<file path="config.mk">
export PLATFORM = ihp-sg13g2
export DESIGN_NAME = param_cache
export DESIGN_NICKNAME = d
export VERILOG_FILES = /design/src/rtl/param_cache_pkg.sv /design/src/rtl/cache_way_array.sv /design/src/rtl/param_cache.sv
export SDC_FILE = /design/constraint.sdc
export NUM_CORES = 2
export LEC_CHECK = 0
export BUFFER_PORTS_ARGS = -buffer_cell sg13g2_buf_2
export CAP_MARGIN = 15
export CORE_MARGIN = 25
export CORE_UTILIZATION = 65
export CTS_BUF_LIST = sg13g2_buf_2
export DETAILED_ROUTE_END_ITERATION = 16
export HOLD_SLACK_MARGIN = 0.06
export PLACE_DENSITY = 0.86
export SLEW_MARGIN = 20
export SYNTH_ARGS = -nofsm -noshare
export SYNTH_HDL_FRONTEND = slang
export SYNTH_SLANG_ARGS = --single-unit
</file>
<file path="constraint.sdc">
create_clock -name clk -period 5.4 [get_ports clk]
set_clock_uncertainty 0.15 [all_clocks]
set_input_delay 0.54 -clock clk [delete_from_list [all_inputs] [get_ports clk]]
set_output_delay 0.54 -clock clk [all_outputs]
set_load 0.02 [all_outputs]
</file>
<file path="src/rtl/param_cache_pkg.sv">
// Shared types and helpers for the parametrised set-associative cache.
package param_cache_pkg;

   typedef enum logic [2:0] {
      IDLE,
      COMPARE,
      WRITEBACK,
      REFILL,
      RESPOND
   } state_t;

   // Byte-offset width for a line of data_w bits (line = one word).
   function automatic int calc_off_w(input int data_w);
      return $clog2(data_w / 8);
   endfunction

   // Set-index width.
   function automatic int calc_idx_w(input int sets);
      return $clog2(sets);
   endfunction

   // Tag width = whatever is left above index and offset.
   function automatic int calc_tag_w(input int addr_w, input int data_w, input int sets);
      return addr_w - calc_off_w(data_w) - calc_idx_w(sets);
   endfunction

   // Way-index width; kept at least one bit so direct-mapped still has a legal vector.
   function automatic int calc_way_w(input int ways);
      return (ways > 1) ? $clog2(ways) : 1;
   endfunction

   // Merge one byte lane: take the new byte when its enable is set.
   function automatic logic [7:0] merge_byte(input logic [7:0] old_b,
                                             input logic [7:0] new_b,
                                             input logic       en);
      return en ? new_b : old_b;
   endfunction

endpackage

</file>
<file path="src/rtl/cache_way_array.sv">
// One way of the cache: per-set tag/valid/dirty/data with a single write
// port and combinational read addressed by the set index.
module cache_way_array
   import param_cache_pkg::*;
#(
   parameter int SETS   = 16,
   parameter int IDX_W  = 4,
   parameter int TAG_W  = 25,
   parameter int DATA_W = 64
) (
   input  logic              clk,
   input  logic              rst_ni,
   input  logic [IDX_W-1:0]  idx_i,
   input  logic              wr_en_i,
   input  logic [TAG_W-1:0]  wr_tag_i,
   input  logic [DATA_W-1:0] wr_data_i,
   input  logic              wr_dirty_i,
   output logic              valid_o,
   output logic              dirty_o,
   output logic [TAG_W-1:0]  tag_o,
   output logic [DATA_W-1:0] data_o
);

   logic [SETS-1:0]   valid_q;
   logic [SETS-1:0]   dirty_q;
   logic [TAG_W-1:0]  tag_mem  [SETS];
   logic [DATA_W-1:0] data_mem [SETS];

   // Valid/dirty flags need a clean reset; writing a line marks it valid.
   always_ff @(posedge clk) begin
      if (!rst_ni) begin
         valid_q <= '0;
         dirty_q <= '0;
      end else if (wr_en_i) begin
         valid_q[idx_i] <= 1'b1;
         dirty_q[idx_i] <= wr_dirty_i;
      end
   end

   // Tag and data storage carry no reset; they are qualified by valid.
   always_ff @(posedge clk) begin
      if (wr_en_i) begin
         tag_mem[idx_i]  <= wr_tag_i;
         data_mem[idx_i] <= wr_data_i;
      end
   end

   assign valid_o = valid_q[idx_i];
   assign dirty_o = dirty_q[idx_i];
   assign tag_o   = tag_mem[idx_i];
   assign data_o  = data_mem[idx_i];

endmodule

</file>
<file path="src/rtl/param_cache.sv">
// Set-associative, write-back, write-allocate cache with byte-enable writes
// and per-set round-robin replacement. One word per line.
module param_cache
   import param_cache_pkg::*;
#(
   parameter int ADDR_W = 32,
   parameter int DATA_W = 64,
   parameter int SETS   = 16,
   parameter int WAYS   = 2
) (
   input  logic                clk,
   input  logic                rst,
   input  logic                cpu_read,
   input  logic                cpu_write,
   input  logic [ADDR_W-1:0]   cpu_address,
   input  logic [DATA_W-1:0]   cpu_write_data,
   input  logic [DATA_W/8-1:0] cpu_byte_en,
   output logic                cpu_ready,
   output logic                cpu_done,
   output logic [DATA_W-1:0]   cpu_read_data,
   output logic                hit,
   output logic                miss,
   output logic                mem_req,
   output logic                mem_we,
   output logic [ADDR_W-1:0]   mem_address,
   output logic [DATA_W-1:0]   mem_write_data,
   input  logic                mem_ready,
   input  logic [DATA_W-1:0]   mem_read_data
);

   localparam int OFF_W = calc_off_w(DATA_W);
   localparam int IDX_W = calc_idx_w(SETS);
   localparam int TAG_W = calc_tag_w(ADDR_W, DATA_W, SETS);
   localparam int WAY_W = calc_way_w(WAYS);
   localparam int NB    = DATA_W / 8;
   localparam int WA_W  = ADDR_W - OFF_W;

   state_t            state_q, state_d;
   logic [WA_W-1:0]   waddr_q;
   logic [DATA_W-1:0] wdata_q;
   logic [NB-1:0]     be_q;
   logic              write_q;
   logic [DATA_W-1:0] resp_q;
   logic [WAY_W-1:0]  victim_q, victim_d;
   logic [WAY_W-1:0]  rr_q [SETS];

   logic [IDX_W-1:0]  idx;
   logic [TAG_W-1:0]  tag;
   logic [NB-1:0]     eff_be;

   logic [WAYS-1:0]   rd_valid;
   logic [WAYS-1:0]   rd_dirty;
   logic [TAG_W-1:0]  rd_tag  [WAYS];
   logic [DATA_W-1:0] rd_data [WAYS];

   logic [WAYS-1:0]   wr_en;
   logic [DATA_W-1:0] wr_data;
   logic              wr_dirty;

   logic              hit_any;
   logic [WAY_W-1:0]  hit_way;
   logic [WAY_W-1:0]  victim_sel;
   logic [DATA_W-1:0] hit_line;
   logic [DATA_W-1:0] merged_hit;
   logic [DATA_W-1:0] merged_fill;

   // The byte offset never reaches the storage; lines are whole words.
   logic unused_offset_bits;
   assign unused_offset_bits = ^cpu_address[OFF_W-1:0];

   assign idx      = waddr_q[IDX_W-1:0];
   assign tag      = waddr_q[WA_W-1:IDX_W];
   assign eff_be   = write_q ? be_q : '0;
   assign hit_line = rd_data[hit_way];

   for (genvar gi = 0; gi < WAYS; gi++) begin : g_way
      cache_way_array #(
         .SETS   (SETS),
         .IDX_W  (IDX_W),
         .TAG_W  (TAG_W),
         .DATA_W (DATA_W)
      ) u_way (
         .clk        (clk),
         .rst_ni     (rst),
         .idx_i      (idx),
         .wr_en_i    (wr_en[gi]),
         .wr_tag_i   (tag),
         .wr_data_i  (wr_data),
         .wr_dirty_i (wr_dirty),
         .valid_o    (rd_valid[gi]),
         .dirty_o    (rd_dirty[gi]),
         .tag_o      (rd_tag[gi]),
         .data_o     (rd_data[gi])
      );
   end

   for (genvar gi = 0; gi < NB; gi++) begin : g_merge
      assign merged_hit[gi*8 +: 8]  = merge_byte(hit_line[gi*8 +: 8], wdata_q[gi*8 +: 8], eff_be[gi]);
      assign merged_fill[gi*8 +: 8] = merge_byte(mem_read_data[gi*8 +: 8], wdata_q[gi*8 +: 8], eff_be[gi]);
   end

   // Tag match across ways, and victim choice: lowest invalid way, else the set pointer.
   always_comb begin
      hit_any    = 1'b0;
      hit_way    = '0;
      victim_sel = rr_q[idx];
      for (int w = WAYS - 1; w >= 0; w--) begin
         if (rd_valid[w] && (rd_tag[w] == tag)) begin
            hit_any = 1'b1;
            hit_way = WAY_W'(w);
         end
         if (!rd_valid[w]) begin
            victim_sel = WAY_W'(w);
         end
      end
   end

   // Next-state, CPU/memory outputs and way write strobes.
   always_comb begin
      state_d        = state_q;
      victim_d       = victim_q;
      cpu_ready      = 1'b0;
      cpu_done       = 1'b0;
      cpu_read_data  = '0;
      hit            = 1'b0;
      miss           = 1'b0;
      mem_req        = 1'b0;
      mem_we         = 1'b0;
      mem_address    = '0;
      mem_write_data = '0;
      wr_en          = '0;
      wr_data        = merged_fill;
      wr_dirty       = 1'b0;
      case (state_q)
         IDLE: begin
            cpu_ready = 1'b1;
            if (cpu_read || cpu_write) begin
               state_d = COMPARE;
            end
         end
         COMPARE: begin
            if (hit_any) begin
               hit           = 1'b1;
               cpu_done      = 1'b1;
               cpu_read_data = merged_hit;
               if (write_q) begin
                  wr_en[hit_way] = 1'b1;
                  wr_data        = merged_hit;
                  wr_dirty       = rd_dirty[hit_way] | (|be_q);
               end
               state_d = IDLE;
            end else begin
               miss     = 1'b1;
               victim_d = victim_sel;
               state_d  = (rd_valid[victim_sel] && rd_dirty[victim_sel]) ? WRITEBACK : REFILL;
            end
         end
         WRITEBACK: begin
            mem_req        = 1'b1;
            mem_we         = 1'b1;
            mem_address    = {rd_tag[victim_q], idx, {OFF_W{1'b0}}};
            mem_write_data = rd_data[victim_q];
            if (mem_ready) begin
               state_d = REFILL;
            end
         end
         REFILL: begin
            mem_req     = 1'b1;
            mem_address = {waddr_q, {OFF_W{1'b0}}};
            if (mem_ready) begin
               wr_en[victim_q] = 1'b1;
               wr_data         = merged_fill;
               wr_dirty        = write_q & (|be_q);
               state_d         = RESPOND;
            end
         end
         RESPOND: begin
            cpu_done      = 1'b1;
            cpu_read_data = resp_q;
            state_d       = IDLE;
         end
         default: state_d = IDLE;
      endcase
   end

   // State, victim and replacement pointers; pointer advances only when a valid line is evicted.
   always_ff @(posedge clk) begin
      if (!rst) begin
         state_q  <= IDLE;
         victim_q <= '0;
         for (int s = 0; s < SETS; s++) begin
            rr_q[s] <= '0;
         end
      end else begin
         state_q  <= state_d;
         victim_q <= victim_d;
         if ((state_q == REFILL) && mem_ready && rd_valid[victim_q]) begin
            rr_q[idx] <= (rr_q[idx] == WAY_W'(WAYS - 1)) ? '0 : rr_q[idx] + 1'b1;
         end
      end
   end

   // Request capture in IDLE and the installed line held for RESPOND.
   always_ff @(posedge clk) begin
      if ((state_q == IDLE) && (cpu_read || cpu_write)) begin
         waddr_q <= cpu_address[ADDR_W-1:OFF_W];
         wdata_q <= cpu_write_data;
         be_q    <= cpu_byte_en;
         write_q <= cpu_write;
      end
      if ((state_q == REFILL) && mem_ready) begin
         resp_q <= merged_fill;
      end
   end

endmodule

</file>
==> results.ini <==
[outcome]
status=finished, violations left
failed_checks=fanout limit

[global_route]
grtUsagemetal4_pct=3.00
grt.overflow.total=0
grtUsagemetal2_pct=41.3
grt_max_degree=17
antenna_found_initial=8
grt_use_metal3_pct=28.4
grt_pass1_vias=134000
grt_first_pass_wirelength_mm=1120
grt_usage_pct=18.0
busiest_layer=Metal2

[clock_network]
numCtsBuffers=856
root_buffer=buf_2
cts_buffer_depth=4
clk_latency_ps=1090
tritoncts=done
clock_sinks=3102
cts-htree-levels=7
clk_pin_slew_ps=80

[drt]
wl_per_cell_um=38.8
firstDrtPassIters=8
dr.first_iter.drc_count=14900
vias=142000
viasPerCell=6.87
wirelength_mm=803
ant_nets=0
remaining_drc_errors=0

[synth]
syn-instance-count=14800
syn_area_per_cell_sq_um=20.2
synth_top_area_share_pct=50.8
synth_area_sq_mm=0.299
synth-seq-cells=3102
ys_warn_count=1
synthTopCellsByArea=dfrbpq_1, mux4_1, mux2_1
synth_cell_types=41
synth_largest_area_cell=dfrbpq_1
ys_seq_area_share_pct=50.8

[die]
start_util_pct=65.2
die_h_um=728
dieArea_sq_mm=0.530
rows=179
ios=339
coreArea_sq_mm=0.458
taps=0
dieWidth_um=728

[pwr]
power.density_mw_per_mm2=170
combPwrFrac_pct=23.0
power_switching_share_pct=25.5
intPower_uw=42500
total_power_uw=57100
seqPwrFrac_pct=59.7
power_switching_uw=14600
power_leakage_uw=9.89
ir_drop_v=0.00506
clock_power_share_pct=17.3

[place]
post-place-ws_ps=-94.2
post-place-cells=18900
portBuffers=332
dpl-instance-area_sq_mm=0.318
place_hpwl_mm=575
place_congestion=0.589

[finish]
fin_nets=20400
fin_util_pct=73.5
fillerInstances=17700
final_layout_size_suffix_gt1_share_pct=8.47
area_growth_pct=12.7
final_cells=20700
final_common_cell=tiehi
mostFrequentLayoutCells=tiehi, dfrbpq_1, buf_1, buf_2, mux2_1
design_area_sq_mm=0.337

[worst_setup_path]
end_kind=output pin
cp.required_ps=4710
arrival_ps=4520
start_kind=register
crit_fanout=8
critPathKind=register to output pin

[sta]
drv_slew=0
period_share_pct=96.5
fanout_violations=2
fin_crit_ps=5210
setup_viol=0
layout_setup_ws_ps=191
fmax_ghz=0.192
slew_headroom_pct=31.7
worst_slew_pin_slew_ps=1710
rsz0062_at_grt=yes
finalHoldViolCount=0

[flow_run]
cap_viol_max_count=0

[min_path]
hp-class=register to register

## power groups by stage
| stage | Clock (uW) | Combinational [uW] | Sequential (uW) |
|---|---|---|---|
| after floorplan | 0 | 9710 | 34100 |
| after global placement | 0 | 11800 | 34400 |
| after detailed placement | 0 | 12100 | 34500 |
| after CTS | 9280 | 12400 | 34000 |
| after global routing | 10500 | 13700 | 34200 |
| final | 9870 | 13100 | 34100 |
## critical path, stage by stage, from the launching register on
cell and delay, ps:
dfrbpq_2 270, buf_2 210, buf_4 200, buf_4 190, mux4_1 170, and2_1 120, a21oi_1 130, mux2_2 220
xnor2_1 130, nand4_1 200, or2_2 290, buf_1 110, o21ai_1 210, buf_4 240, buf_1 200, nand3_1 120
a22oi_1 210, buf_2 200
## state kept, by name (all words and copies together) (netlist names), named ones only
register and cells:
write_q 1, rr_q 16, waddr_q 29, state_q 3, g_way.u_way.dirty_q 32, g_way.u_way.tag_mem 800
wdata_q 64, g_way.u_way.valid_q 32, victim_q 1, g_way.u_way.data_mem 2048, resp_q 64, be_q 8
## final cells by class
type	count	area, sq um	area share (%)
Timing Repair Buffer	3368	31000	9.19
Clock buffer	913	8280	2.46
Antenna cell	3	16.3	0.00485
Clock inverter	388	2200	0.653
Multi-Input combinational cell	8802	115000	34.3
Tie cell	3105	22500	6.69
Sequential cell	3102	152000	45.1
Inverter	1015	5540	1.65
## final timing paths
check | from | endpoint | slack, ps | cells after the start
worst min-delay path | g_way[1].u_way.data_mem[3][50]$_DFFE_PP_ | g_way[1].u_way.data_mem[3][50]$_DFFE_PP_ | 140 | 2
worst max register to register | register | g_way[0].u_way.tag_mem[11][4]$_DFFE_PP_ | 400 | 18
worst min register to register | g_way[1].u_way.data_mem[3][50]$_DFFE_PP_ | g_way[1].u_way.data_mem[3][50]$_DFFE_PP_ | 140 | 2
worst max-delay path | register | cpu_read_data[35] | 190 | 17
## cells in the mapped netlist (all sizes together)
cell,instances
nand3b,48
xor2,11
nor3,698
buf,1899
o21ai,933
a221oi,114
and2,126
a21oi,1275
nand2b,135
tielo,1
mux2,1387
mux4,766
nand3,345
nand4,207
dfrbpq,3102
or3,5
tiehi,1
nor4,64
nand2,726
or2,13
xnor2,41
inv,1015
a22oi,907
or4,15
nor2,946
nor2b,16
a21o,11
and3,8
and4,5
## kinds of logic (layout without fill, tap and decap cells)
family,after synthesis,in the layout,synth area share [%]
compound gates,3240,3240,10.6
simple gates,3357,3357,9.51
mux,2153,2153,18.2
xor+xnor,52,52,0.253
flops,3102,3102,50.8
buf+inv,2914,5684,10.6
other cells,2,3108,0.00486
## repair_timing
action,in CTS,in global routing
setup buffers,17,39
setup endpoints to repair,135,181
gates resized for setup,63,196
endpoints found under the hold margin,1838,158
pin swaps,10,30
hold buffers,344,105
## through the flow
stage | setup TNS (ps) | hold slack, ps
global placement | -15.9 | 120
global route | -887 | 9.78
detailed placement | -696 | 123
CTS | 0 | 63.3
finish | 0 | 138
floorplan | 0 | 111
## metal layers
layer	part of all wire, %	routed length (um)
Metal5	1.6	12800
Metal4	12	97300
Metal3	43	342000
Metal2	44	350000
No activity file was read; power rests on OpenSTA's default activity.
